<file path="src/rtl/glitch_cmd_pkg.sv">
// Shared definitions for the glitcher UART command front end.
//   - command byte values accepted in IDLE
//   - single-byte response codes
//   - ID string returned by the hello command
//   - command FSM state encoding
package glitch_cmd_pkg;

    localparam logic [7:0] CMD_SEL   = 8'h63; // 'c'
    localparam logic [7:0] CMD_DELAY = 8'h64; // 'd'
    localparam logic [7:0] CMD_WIDTH = 8'h77; // 'w'
    localparam logic [7:0] CMD_NUM   = 8'h6E; // 'n'
    localparam logic [7:0] CMD_SPACE = 8'h73; // 's'
    localparam logic [7:0] CMD_FIRE  = 8'h74; // 't'
    localparam logic [7:0] CMD_READ  = 8'h72; // 'r'
    localparam logic [7:0] CMD_HELLO = 8'h68; // 'h'

    localparam logic [7:0] RSP_OK   = 8'h4B; // 'K'
    localparam logic [7:0] RSP_ERR  = 8'h45; // 'E'
    localparam logic [7:0] RSP_BUSY = 8'h42; // 'B'
    localparam logic [7:0] RSP_TMO  = 8'h3F; // '?'

    localparam int HELLO_LEN = 5;

    typedef enum logic [2:0] {
        S_IDLE  = 3'd0,
        S_ARG   = 3'd1,
        S_EXEC  = 3'd2,
        S_FIRE  = 3'd3,
        S_RESP1 = 3'd4,
        S_RB    = 3'd5,
        S_HELLO = 3'd6
    } state_t;

    // "GLv2\n"
    function automatic logic [7:0] hello_byte(input logic [2:0] idx);
        case (idx)
            3'd0:    hello_byte = 8'h47;
            3'd1:    hello_byte = 8'h4C;
            3'd2:    hello_byte = 8'h76;
            3'd3:    hello_byte = 8'h32;
            default: hello_byte = 8'h0A;
        endcase
    endfunction

endpackage

</file>
<file path="src/rtl/resp_fifo.sv">
// Synchronous byte FIFO holding response bytes on their way to uart_tx.
// Ports: clk, rst (async, active high), push/din (write, ignored when
// full), pop (read, ignored when empty), dout (head of queue, valid while
// !empty), full, empty.
module resp_fifo #(
    parameter int DEPTH = 4
) (
    input  logic       clk,
    input  logic       rst,
    input  logic       push,
    input  logic [7:0] din,
    input  logic       pop,
    output logic [7:0] dout,
    output logic       full,
    output logic       empty
);
    localparam int AW = $clog2(DEPTH);

    logic [7:0]  r_mem [DEPTH];
    logic [AW:0] r_wp;
    logic [AW:0] r_rp;

    // Extra pointer bit distinguishes full from empty when indexes match.
    assign empty = (r_wp == r_rp);
    assign full  = (r_wp[AW] != r_rp[AW]) && (r_wp[AW-1:0] == r_rp[AW-1:0]);
    assign dout  = r_mem[r_rp[AW-1:0]];

    always_ff @(posedge clk or posedge rst) begin
        if (rst) begin
            r_wp <= '0;
            r_rp <= '0;
        end else begin
            if (push && !full) r_wp <= r_wp + 1'b1;
            if (pop && !empty) r_rp <= r_rp + 1'b1;
        end
    end

    always_ff @(posedge clk) begin
        if (push && !full) r_mem[r_wp[AW-1:0]] <= din;
    end

endmodule

</file>
<file path="src/rtl/uart_rx.sv">
// 8N1 UART receiver. Ports: clk, rst, i_rx (serial line), o_data (last
// received byte), o_valid (one-cycle strobe per byte with a good stop bit).
module uart_rx #(
    parameter int CLK_FREQ  = 50_000_000,
    parameter int BAUD_RATE = 115200
) (
    input  logic       clk,
    input  logic       rst,
    input  logic       i_rx,
    output logic [7:0] o_data,
    output logic       o_valid
);
    localparam int CPB = CLK_FREQ / BAUD_RATE;

    logic [1:0]  r_sync;
    logic [1:0]  r_phase;
    logic [15:0] r_clk;
    logic [2:0]  r_bit;
    logic [7:0]  r_shift;
    logic        w_rx;

    assign w_rx = r_sync[1];

    always_ff @(posedge clk or posedge rst) begin
        if (rst) begin
            r_sync  <= 2'b11;
            r_phase <= 2'd0;
            r_clk   <= '0;
            r_bit   <= '0;
            r_shift <= '0;
            o_data  <= '0;
            o_valid <= 1'b0;
        end else begin
            r_sync  <= {r_sync[0], i_rx};
            o_valid <= 1'b0;
            case (r_phase)
                2'd0: if (!w_rx) begin
                    r_phase <= 2'd1;
                    r_clk   <= '0;
                end
                // Re-check the start bit at mid-bit to reject line glitches.
                2'd1: if (r_clk == 16'(CPB / 2 - 1)) begin
                    r_clk   <= '0;
                    r_bit   <= '0;
                    r_phase <= w_rx ? 2'd0 : 2'd2;
                end else r_clk <= r_clk + 1'b1;
                2'd2: if (r_clk == 16'(CPB - 1)) begin
                    r_clk   <= '0;
                    r_shift <= {w_rx, r_shift[7:1]};
                    r_bit   <= r_bit + 1'b1;
                    if (r_bit == 3'd7) r_phase <= 2'd3;
                end else r_clk <= r_clk + 1'b1;
                default: if (r_clk == 16'(CPB - 1)) begin
                    r_clk   <= '0;
                    r_phase <= 2'd0;
                    if (w_rx) begin
                        o_data  <= r_shift;
                        o_valid <= 1'b1;
                    end
                end else r_clk <= r_clk + 1'b1;
            endcase
        end
    end

endmodule

</file>
<file path="src/rtl/uart_tx.sv">
// 8N1 UART transmitter. Ports: clk, rst, i_tx_en (start strobe, ignored
// while busy), i_data (byte captured on i_tx_en), o_tx (serial line,
// idle high), o_busy (high from the cycle after i_tx_en until stop bit ends).
module uart_tx #(
    parameter int CLK_FREQ  = 50_000_000,
    parameter int BAUD_RATE = 115200
) (
    input  logic       clk,
    input  logic       rst,
    input  logic       i_tx_en,
    input  logic [7:0] i_data,
    output logic       o_tx,
    output logic       o_busy
);
    localparam int CPB = CLK_FREQ / BAUD_RATE;

    logic [9:0]  r_shift;
    logic [3:0]  r_bits;
    logic [15:0] r_clk;

    assign o_busy = (r_bits != 4'd0);
    assign o_tx   = r_shift[0];

    // Shift in ones so the line rests high once the frame is out.
    always_ff @(posedge clk or posedge rst) begin
        if (rst) begin
            r_shift <= '1;
            r_bits  <= '0;
            r_clk   <= '0;
        end else if (i_tx_en && !o_busy) begin
            r_shift <= {1'b1, i_data, 1'b0};
            r_bits  <= 4'd10;
            r_clk   <= '0;
        end else if (o_busy) begin
            if (r_clk == 16'(CPB - 1)) begin
                r_clk   <= '0;
                r_shift <= {1'b1, r_shift[9:1]};
                r_bits  <= r_bits - 1'b1;
            end else begin
                r_clk <= r_clk + 1'b1;
            end
        end
    end

endmodule

</file>
<file path="src/rtl/glitch_cmd_handler.sv">
// UART command front end for the glitcher: decodes host commands into
// per-channel pulse parameters and answers over uart_tx.
// Ports: clk, rst (async, active high); uart_rx_i / uart_tx_o serial pins;
// pulse_busy_i per-channel busy; delay_o, width_o, num_pulses_o,
// pulse_spacing_o packed per-channel parameters (channel 0 in LSBs);
// pulse_en_o one-cycle fire strobes; dbg_state_o current command FSM state.
//
// Response path handshake: the FSM pushes one byte per cycle only while the
// FIFO is not full (push and !full), and the drain pops the head only while
// the FIFO is not empty and the transmitter is idle (pop and !empty).
module glitch_cmd_handler
    import glitch_cmd_pkg::*;
#(
    parameter int CLK_FREQ       = 50_000_000,
    parameter int BAUD_RATE      = 115200,
    parameter int NUM_CH         = 2,
    parameter int DELAY_BYTES    = 2,
    parameter int SPACING_BYTES  = 2,
    parameter int TIMEOUT_CYCLES = CLK_FREQ / 10,
    parameter int RESP_DEPTH     = 4
) (
    input  logic                              clk,
    input  logic                              rst,
    input  logic                              uart_rx_i,
    output logic                              uart_tx_o,
    input  logic [NUM_CH-1:0]                 pulse_busy_i,
    output logic [NUM_CH*8*DELAY_BYTES-1:0]   delay_o,
    output logic [NUM_CH*8-1:0]               width_o,
    output logic [NUM_CH*8-1:0]               num_pulses_o,
    output logic [NUM_CH*8*SPACING_BYTES-1:0] pulse_spacing_o,
    output logic [NUM_CH-1:0]                 pulse_en_o,
    output logic [2:0]                        dbg_state_o
);
    localparam int SEL_W  = (NUM_CH > 1) ? $clog2(NUM_CH) : 1;
    localparam int STG_W  = 8 * ((DELAY_BYTES > SPACING_BYTES) ? DELAY_BYTES : SPACING_BYTES);
    localparam int TMO_W  = $clog2(TIMEOUT_CYCLES) + 1;
    localparam int RB_LEN = DELAY_BYTES + SPACING_BYTES + 2;
    localparam int DW     = 8 * DELAY_BYTES;
    localparam int SW     = 8 * SPACING_BYTES;

    logic [7:0]       w_rx_data;
    logic             w_rx_valid;
    logic             w_tx_busy;
    logic             w_full;
    logic             w_empty;
    logic [7:0]       w_fifo_dout;
    logic             w_pop;
    logic             w_push;
    logic [7:0]       w_push_data;
    logic [NUM_CH-1:0] w_pulse_en;

    state_t           r_state;
    state_t           w_next;
    logic [7:0]       r_cmd;
    logic [2:0]       r_cnt;
    logic [STG_W-1:0] r_stage;
    logic [TMO_W-1:0] r_tmo;
    logic [7:0]       r_rsp;
    logic [3:0]       r_idx;
    logic [SEL_W-1:0] r_sel;
    logic [1:0]       r_guard;

    logic [DW-1:0]    r_delay   [NUM_CH];
    logic [7:0]       r_width   [NUM_CH];
    logic [7:0]       r_num     [NUM_CH];
    logic [SW-1:0]    r_spacing [NUM_CH];

    logic [NUM_CH-1:0] w_fire_v;
    logic              w_fire_blocked;
    logic              w_sel_ok;
    logic              w_timeout;
    logic [7:0]        w_rb_byte;

    uart_rx #(.CLK_FREQ(CLK_FREQ), .BAUD_RATE(BAUD_RATE)) u_rx (
        .clk(clk), .rst(rst), .i_rx(uart_rx_i), .o_data(w_rx_data), .o_valid(w_rx_valid)
    );

    uart_tx #(.CLK_FREQ(CLK_FREQ), .BAUD_RATE(BAUD_RATE)) u_tx (
        .clk(clk), .rst(rst), .i_tx_en(w_pop), .i_data(w_fifo_dout),
        .o_tx(uart_tx_o), .o_busy(w_tx_busy)
    );

    resp_fifo #(.DEPTH(RESP_DEPTH)) u_fifo (
        .clk(clk), .rst(rst), .push(w_push), .din(w_push_data), .pop(w_pop),
        .dout(w_fifo_dout), .full(w_full), .empty(w_empty)
    );

    assign w_fire_v       = r_stage[NUM_CH-1:0];
    assign w_fire_blocked = |(w_fire_v & pulse_busy_i);
    assign w_sel_ok       = (r_stage[7:0] < 8'(NUM_CH));
    assign w_timeout      = (r_state == S_ARG) && !w_rx_valid && (r_tmo == TMO_W'(TIMEOUT_CYCLES - 1));
    assign dbg_state_o    = r_state;
    assign pulse_en_o     = w_pulse_en;

    // Readback order: delay MSB..LSB, width, num_pulses, spacing MSB..LSB.
    always_comb begin
        w_rb_byte = 8'h00;
        for (int k = 0; k < DELAY_BYTES; k++)
            if (r_idx == 4'(DELAY_BYTES - 1 - k)) w_rb_byte = r_delay[r_sel][8*k +: 8];
        if (r_idx == 4'(DELAY_BYTES))     w_rb_byte = r_width[r_sel];
        if (r_idx == 4'(DELAY_BYTES + 1)) w_rb_byte = r_num[r_sel];
        for (int k = 0; k < SPACING_BYTES; k++)
            if (r_idx == 4'(DELAY_BYTES + 2 + SPACING_BYTES - 1 - k)) w_rb_byte = r_spacing[r_sel][8*k +: 8];
    end

    always_comb begin
        for (int c = 0; c < NUM_CH; c++) begin
            delay_o[c*DW +: DW]         = r_delay[c];
            width_o[c*8 +: 8]           = r_width[c];
            num_pulses_o[c*8 +: 8]      = r_num[c];
            pulse_spacing_o[c*SW +: SW] = r_spacing[c];
        end
    end

    // ---------------- FSM: state register ----------------
    always_ff @(posedge clk or posedge rst) begin
        if (rst) r_state <= S_IDLE;
        else     r_state <= w_next;
    end

    // ---------------- FSM: next state ----------------
    always_comb begin
        w_next = r_state;
        case (r_state)
            S_IDLE: if (w_rx_valid) begin
                case (w_rx_data)
                    CMD_SEL, CMD_DELAY, CMD_WIDTH, CMD_NUM, CMD_SPACE, CMD_FIRE: w_next = S_ARG;
                    CMD_READ:  w_next = S_RB;
                    CMD_HELLO: w_next = S_HELLO;
                    default:   w_next = S_RESP1;
                endcase
            end
            S_ARG: begin
                if (w_rx_valid && r_cnt == 3'd1) w_next = (r_cmd == CMD_FIRE) ? S_FIRE : S_EXEC;
                else if (w_timeout)              w_next = S_RESP1;
            end
            S_EXEC, S_FIRE: w_next = S_RESP1;
            S_RESP1: if (!w_full) w_next = S_IDLE;
            S_RB:    if (!w_full && r_idx == 4'(RB_LEN - 1))    w_next = S_IDLE;
            S_HELLO: if (!w_full && r_idx == 4'(HELLO_LEN - 1)) w_next = S_IDLE;
            default: w_next = S_IDLE;
        endcase
    end

    // ---------------- FSM: outputs ----------------
    // The fire strobe is decoded from FIRE directly, so it lands exactly one
    // cycle after the mask byte and checks busy in that same cycle.
    always_comb begin
        w_push      = 1'b0;
        w_push_data = r_rsp;
        w_pulse_en  = '0;
        case (r_state)
            S_FIRE:  if (!w_fire_blocked) w_pulse_en = w_fire_v;
            S_RESP1: w_push = !w_full;
            S_RB: begin
                w_push      = !w_full;
                w_push_data = w_rb_byte;
            end
            S_HELLO: begin
                w_push      = !w_full;
                w_push_data = hello_byte(r_idx[2:0]);
            end
            default: ;
        endcase
    end

    // ---------------- Datapath ----------------
    always_ff @(posedge clk or posedge rst) begin
        if (rst) begin
            r_cmd   <= '0;
            r_cnt   <= '0;
            r_stage <= '0;
            r_tmo   <= '0;
            r_rsp   <= '0;
            r_idx   <= '0;
            r_sel   <= '0;
            for (int c = 0; c < NUM_CH; c++) begin
                r_delay[c]   <= '0;
                r_width[c]   <= '0;
                r_num[c]     <= '0;
                r_spacing[c] <= '0;
            end
        end else begin
            case (r_state)
                S_IDLE: if (w_rx_valid) begin
                    r_cmd   <= w_rx_data;
                    r_rsp   <= w_rx_data;          // echo for unknown bytes
                    r_stage <= '0;
                    r_tmo   <= '0;
                    r_idx   <= '0;
                    if (w_rx_data == CMD_DELAY)      r_cnt <= 3'(DELAY_BYTES);
                    else if (w_rx_data == CMD_SPACE) r_cnt <= 3'(SPACING_BYTES);
                    else                             r_cnt <= 3'd1;
                end
                S_ARG: begin
                    if (w_rx_valid) begin
                        r_stage <= (r_stage << 8) | STG_W'(w_rx_data);
                        r_cnt   <= r_cnt - 1'b1;
                        r_tmo   <= '0;
                    end else if (w_timeout) begin
                        r_rsp <= RSP_TMO;
                    end else begin
                        r_tmo <= r_tmo + 1'b1;
                    end
                end
                S_EXEC: begin
                    r_rsp <= RSP_OK;
                    case (r_cmd)
                        CMD_SEL: begin
                            if (w_sel_ok) r_sel <= r_stage[SEL_W-1:0];
                            else          r_rsp <= RSP_ERR;
                        end
                        CMD_DELAY: r_delay[r_sel]   <= r_stage[DW-1:0];
                        CMD_WIDTH: r_width[r_sel]   <= r_stage[7:0];
                        CMD_NUM:   r_num[r_sel]     <= r_stage[7:0];
                        CMD_SPACE: r_spacing[r_sel] <= r_stage[SW-1:0];
                        default: ;
                    endcase
                end
                S_FIRE: r_rsp <= w_fire_blocked ? RSP_BUSY : RSP_OK;
                S_RB, S_HELLO: if (!w_full) r_idx <= r_idx + 1'b1;
                default: ;
            endcase
        end
    end

    // Drain: after a pop, wait until the transmitter reports busy (or two
    // cycles pass) so its busy latency can never let a second pop slip in.
    assign w_pop = !w_empty && !w_tx_busy && (r_guard == 2'd0);

    always_ff @(posedge clk or posedge rst) begin
        if (rst)                  r_guard <= 2'd0;
        else if (w_pop)           r_guard <= 2'd2;
        else if (r_guard != 2'd0) r_guard <= w_tx_busy ? 2'd0 : r_guard - 1'b1;
    end

endmodule

</file>
<file path="config.mk">
export PLATFORM = asap7
export DESIGN_NAME = glitch_cmd_handler
export DESIGN_NICKNAME = d
export VERILOG_FILES = /design/src/rtl/glitch_cmd_pkg.sv /design/src/rtl/resp_fifo.sv /design/src/rtl/uart_rx.sv /design/src/rtl/uart_tx.sv /design/src/rtl/glitch_cmd_handler.sv
export SDC_FILE = /design/constraint.sdc
export NUM_CORES = 1
export LEC_CHECK = 0
export CAP_MARGIN = 20
export CORE_ASPECT_RATIO = 1.4
export CORE_MARGIN = 1
export CORE_UTILIZATION = 40
export CORNER = TC
export DETAILED_ROUTE_END_ITERATION = 6
export DONT_BUFFER_PORTS = 1
export GPL_ROUTABILITY_DRIVEN = 1
export HOLD_SLACK_MARGIN = 5.0
export PLACE_DENSITY = 0.57
export SETUP_SLACK_MARGIN = 2.0
export SYNTH_ARGS = -nofsm -noshare
export SYNTH_HDL_FRONTEND = slang
export SYNTH_SLANG_ARGS = --single-unit
</file>
<file path="constraint.sdc">
# times in ps, capacitances in fF
create_clock -name clk -period 2290 [get_ports clk]
set_input_delay 114.5 -clock clk [delete_from_list [all_inputs] [get_ports clk]]
set_output_delay 114.5 -clock clk [all_outputs]
set_load 2 [all_outputs]
</file>
# Word level (Yosys, flattened, before mapping)
# Memories as Yosys holds them, arrays and structs flattened.
# Index checks and enable logic that the tools add are counted.
[totals]
wordCells = 246
in_bits = 5
reg_bits = 241
ram_bits = 32
mem_count = 1
output_inout_bits = 102
[memory_table]
columns = ["memory", "depth", "width", "rd", "rd_ports_with_merged_regs", "wr", "line", "rtl"]
rows = [
  ["u_fifo.r_mem", 4, 8, 1, 0, 1, "resp_fifo.sv:19", "logic [7:0] r_mem [DEPTH];"],
]
[classes]
n_lt_le_gt_ge = 3
n_reduce_logical = 53
n_eq_ne = 53
bitwise = 4
n_mux = 93
add_sub_neg = 10
[op_table]
columns = ["cell", "n"]
rows = [
  ["16-bit 2-to-1 mux", 15],
  ["8-bit 2-to-1 mux", 16],
  ["8-bit by 7-bit == test with 1-bit output (second input constant)", 14],
  ["24-bit 2-to-1 mux", 3],
  ["32-bit bitwise mux", 2],
  ["16-bit case mux with 2 select lines", 2],
  ["24-bit case mux with 2 select lines", 1],
  ["16-bit by 1-bit adder with 16-bit output (second input constant)", 2],
  ["16-bit bitwise mux", 2],
  ["16-bit by 9-bit == test with 1-bit output (second input constant)", 2],
  ["4-bit 2-to-1 mux", 8],
  ["8-bit case mux with 4 select lines", 1],
  ["10-bit 2-to-1 mux", 3],
  ["3-bit 2-to-1 mux", 10],
  ["7-bit case mux with 4 select lines", 1],
  ["2-bit 2-to-1 mux", 13],
  ["24-bit by 1-bit adder with 24-bit output (second input constant)", 1],
  ["24-bit by 23-bit == test with 1-bit output (second input constant)", 1],
  ["3-bit case mux with 6 select lines", 1],
  ["3-bit AND reduction", 6],
  ["16-bit demux with 1-bit select", 1],
  ["16-bit by 8-bit == test with 1-bit output (second input constant)", 1],
  ["16-bit by 8-bit bitwise OR with 16-bit output", 1],
  ["8-bit case mux with 2 select lines", 1],
  ["other kinds (45)", 108],
]

# Logic depth before layout (Yosys ltp)
[logic_depth]
depth_word = 11
ltp_mapped = 9
mapped_depth_nobuf = 6

# By module
# A second synthesis with hierarchy kept.
[unflattened]
hier_cells = 1608
hier_area_um2 = 221.922
[modules_own_cells]
columns = ["module", "area_each_um2", "seq_area_each_um2", "cells_per_inst", "n_inst"]
rows = [
  ["glitch_cmd_handler", 136.250, 62.548, 992, 1],
  ["uart_rx", 33.053, 15.163, 224, 1],
  ["resp_fifo", 27.702, 11.606, 216, 1],
  ["uart_tx", 24.917, 10.993, 176, 1],
]

# Worst setup path before layout
# Ideal clock, no wire load.
[synth_path]
path_kind = "reg2reg"
startpoint = "register r_tmo[6]"
endpoint = "register r_tmo[23]"
n_path_buf = 1
setup_time_ps = 19.9
t_required_ps = 2270.1
path_slack_ps = 1949.2
period_less_slack_ps = 340.8
t_arrival_ps = 320.9
stages_incl_launch_ff = 8
path_cell_list = "DFFASRHQNx1 -> OR4x1 -> OR4x1 -> OR4x1 -> OR4x1 -> BUFx6f -> OAI21x1 -> AND3x2"
[synth_between]
elab_chain_len = 4
elab_cells_between_ends = 8
cone_classes = "1 x add/sub; 2 x eq/ne; 3 x mux; 2 x reduce/logical"
[synth_rtl]
columns = ["item", "line", "rtl"]
rows = [
  ["start, declared", "glitch_cmd_handler.sv:57", "logic [TMO_W-1:0] r_tmo;"],
  ["start signal, assigned", "glitch_cmd_handler.sv:203", "r_tmo <= r_tmo + 1'b1;"],
  ["24-bit by 1-bit adder with 24-bit output or 24-bit by 23-bit == test with 1-bit output (tied branches)", "glitch_cmd_handler.sv:203, glitch_cmd_handler.sv:91", ""],
  ["24-bit 2-to-1 mux or 1-bit logical AND (tied branches)", "glitch_cmd_handler.sv:200, glitch_cmd_handler.sv:91", ""],
  ["24-bit 2-to-1 mux or 3-bit by 2-bit != test with 1-bit output (tied branches)", "--", ""],
  ["24-bit case mux with 2 select lines or 3-bit AND reduction (tied branches)", "--", ""],
]
# Several ways; a longest one is shown, not always the timed one. The select of a mux whose other input is x is not followed.
# A chain may end at the register's enable or synchronous reset.

# Worst setup path in the final report
[layout_path]
startpoint = "register u_fifo.r_rp[1]"
endpoint = "register u_tx.r_shift[7]"
[layout_between]
elab_chain_len = 7
elab_cells_between_ends = 10
cone_classes = "1 x eq/ne; 1 x mux; 7 x reduce/logical; 1 x memory"
[layout_rtl]
columns = ["item", "line", "rtl"]
rows = [
  ["start, declared", "resp_fifo.sv:21", "logic [AW:0] r_rp;"],
  ["start signal, assigned", "resp_fifo.sv:34", "if (pop && !empty) r_rp <= r_rp + 1'b1;"],
  ["3-bit == test", "resp_fifo.sv:24", "assign empty = (r_wp == r_rp);"],
  ["1-bit logical NOT", "glitch_cmd_handler.sv:229", "assign w_pop = !w_empty && !w_tx_busy && (r_guard == 2'd0);"],
  ["1-bit logical AND (2 in a row)", "glitch_cmd_handler.sv:229", ""],
  ["1-bit logical AND", "uart_tx.sv:30", "end else if (i_tx_en && !o_busy) begin"],
  ["2-bit nonzero test (no line)", "--", ""],
  ["2-bit AND reduction (no line)", "--", ""],
  ["end signal, assigned", "uart_tx.sv:31", "r_shift <= {1'b1, i_data, 1'b0};"],
  ["end signal, assigned", "uart_tx.sv:37", "r_shift <= {1'b1, r_shift[9:1]};"],
  ["end, declared", "uart_tx.sv:17", "logic [9:0] r_shift;"],
]
# Several ways; a longest one is shown, not always the timed one.

==> metrics.csv <==
metric;value;unit
status;completed;
syn_to_final_growth;7.60;%
nets;1669;
cp-start-kind;flip-flop;
insertion_delay;87;ps
worst_slew_pin_slew;313;ps
critPathTopFamily;compound AO/OA/AOI/OAI gates;
yosysSeqAreaShare;47.7;%
synth.area.top_cells;DFFASRHQNx1 (43%), NAND2x1 (8.6%), OA21x2 (8.1%);
synth_cell_type_count;38;
grt_pass1_wl;6970;um
final.setup_skew;8.77;ps
grt.overflow.total;0;
numCtsBuffers;16;
rows;100;
postCtsSetupBuffers;0;
worstPathCellList;XOR2x2, OA31x2, NAND3x1, OAI21x1, OA211x2, OR2x2;
setup_viol;0;
fin_hold_ws;12.7;ps
drc_errors;0;
synth_warnings;1;
max_cap_viol_count;0;
ir_drop;0.463;mV
globalplace.congestion;0.557;
max_stage_delay;153;ps
clk_path_buf_depth;3;
hold_buffers;0;
period_minus_slack;581;ps
grt_pass1_vias;12144;
synthArstFlopShare;88.2;%
cp.required;2370;ps
yosys_register_bits;272;
dieHeight;29.1;um
die_x;21.4;um
drtIter0Drc;343;
cts_sinks;272;
num_vias;13847;
grt_setup_unrepaired;false;
wire_per_inst;2.47;um
cts_tree;built;
clkTransAtPathRegs;17;ps
layout_common_cells;DFFASRHQNx1 (240), TIEHIx1 (240), NAND2x1 (207), INVx1 (176), OA21x2 (166);
synthCells;1496;
hold_violations;0;
port_buffers;0;
gr-usage-all-layers;8.71;%
max_freq;1.72;GHz
synth_area;210;um^2
firstDrtPassIters;4;
end_kind;flip-flop;
cp_num_buf_inv;0;
maxSlewHeadroom;2.07;%
path_max_fanout;30;
synth_area_per_cell;0.140;um^2
setup_tns;0;ps
synth_top_area_cell;DFFASRHQNx1;
initial_core_util;40.3;%
diodes;0;
grt_max_degree;69;
min_path_type;input pin to flip-flop;
viasPerCell;7.39;
dieArea;622;um^2
core-area;522;um^2
crit_type;flip-flop to flip-flop;
final_layout_size_suffix_gt1_share;21.6;%
cp_slowest_cell;DFFASRHQNx1;
wl;4630;um
synth_top_cell_area_share;43.3;%
htree_levels;1;
finalMaxSlewViolations;0;
root_buffer;BUFx8;
yosys_most_used_dff;DFFASRHQNx1;
power.density;862;nW/um^2
num_io_pins;107;
dp_hpwl;3320;um
arrival;661;ps
fin_crit_sh;25.4;%
final_antenna_net_count;0;
power_leakage;189;nW
post_cts_resized;0;
per-layer routing:
metal	share of wire [%]	vias up	routed length [um]	GRT usage [%]
M1	-	5116	-	-
M5	1.7	0	78	1.23
M7	0	-	0	0
M4	7.9	85	366	2.11
M3	52	626	2430	18.9
M6	0	0	0	0
M2	38	8020	1750	20.0
cell type report:
cell class                 instances  area [um^2]
fill                            2617          296
sequential                       272          100
multi-input combinational        948         94.6
tie                              240         10.5
inverter                         178         7.86
tap                              200         5.83
clock buffer                      22         5.79
timing repair buffer               8        0.700
clock inverter                     6        0.583
metrics by stage:
| stage | instances | util, % | total power [mW] | instance area, um^2 | setup slack [ps] |
|---|---|---|---|---|---|
| 2_1_floorplan | 1735 | - | 0.0911 | 221 | 1247 |
| 4_1_cts | 1874 | 43.3 | 0.197 | 226 | 1707 |
| 5_1_grt | 1874 | 43.3 | 0.201 | 226 | 1683 |
| 3_5_place_dp | 1846 | 42.1 | 0.0917 | 220 | 1710 |
| 6_report | 1874 | 43.3 | 0.195 | 226 | 1709 |
| 3_3_place_gp | 1846 | 42.1 | 0.0917 | 220 | 1720 |
final timing paths:
path                            slack, ps              end           start  cells after the start
max in group asynchronous            2002         r_tmo[2]             rst                      3
worst max-delay path                 1709  u_tx.r_shift[7]  u_fifo.r_rp[1]                      6
worst max register to register       1709  u_tx.r_shift[7]  u_fifo.r_rp[1]                      6
worst min-delay path                   13   u_rx.r_sync[0]       uart_rx_i                      0
min in group asynchronous              33       delay_o[4]             rst                      1
worst min register to register         47   u_rx.r_sync[1]  u_rx.r_sync[0]                      1
cell usage after synthesis, drive strengths merged, types with 7 or more instances:
library cell,instances
NAND2,207
OR5,11
OA21,166
DFFHQN,32
AO21,89
AOI21,29
XOR2,19
AND5,7
OR4,35
AND4,33
AO32,14
BUF,97
OAI22,21
OAI21,32
XNOR2,9
AND2,48
OR2,27
AND3,59
NOR2,48
INV,178
OA211,49
OR3,35
DFFASRHQN,240
worst register-to-register path: stages (launching register included):
cell and delay, ps:
DFFASRHQNx1 153, XOR2x2 50, OA31x2 29, NAND3x1 104, OAI21x1 131, OA211x2 85, OR2x2 25
cell families (layout without fill, tap and decap cells):
kind of cell	after synthesis	after routing	synth area share, %
AO/OA/AOI/OAI	406	406	20.6
XOR/XNOR	28	28	2.14
AND/OR/NAND/NOR	513	513	22.2
other	1	240	0.0208
adder cells (fa/ha/maj)	1	1	0.0624
buffers and inverters	275	214	7.25
flip-flops	272	272	47.7
where the power goes:
group | internal [mW] | switching (mW) | leakage [nW] | total [mW]
clock network | 0.0544 | 0.0512 | 9.65 | 0.106
registers | 0.0837 | 0.0000290 | 40.7 | 0.0837
logic | 0.000130 | 0.00534 | 139 | 0.00560
state kept, by name (all words and copies together) (netlist names), 8 cells and up:
name and flops:
width_o 16, num_pulses_o 16, u_tx.r_clk 16, r_rsp 8
r_cmd 8, r_tmo 24, u_rx.r_clk 16, pulse_spacing_o 32
u_rx.o_data 8, u_rx.r_shift 8, r_stage 16, delay_o 32
u_fifo.r_mem 32, u_tx.r_shift 9
Power figures use the tool's default switching activity.
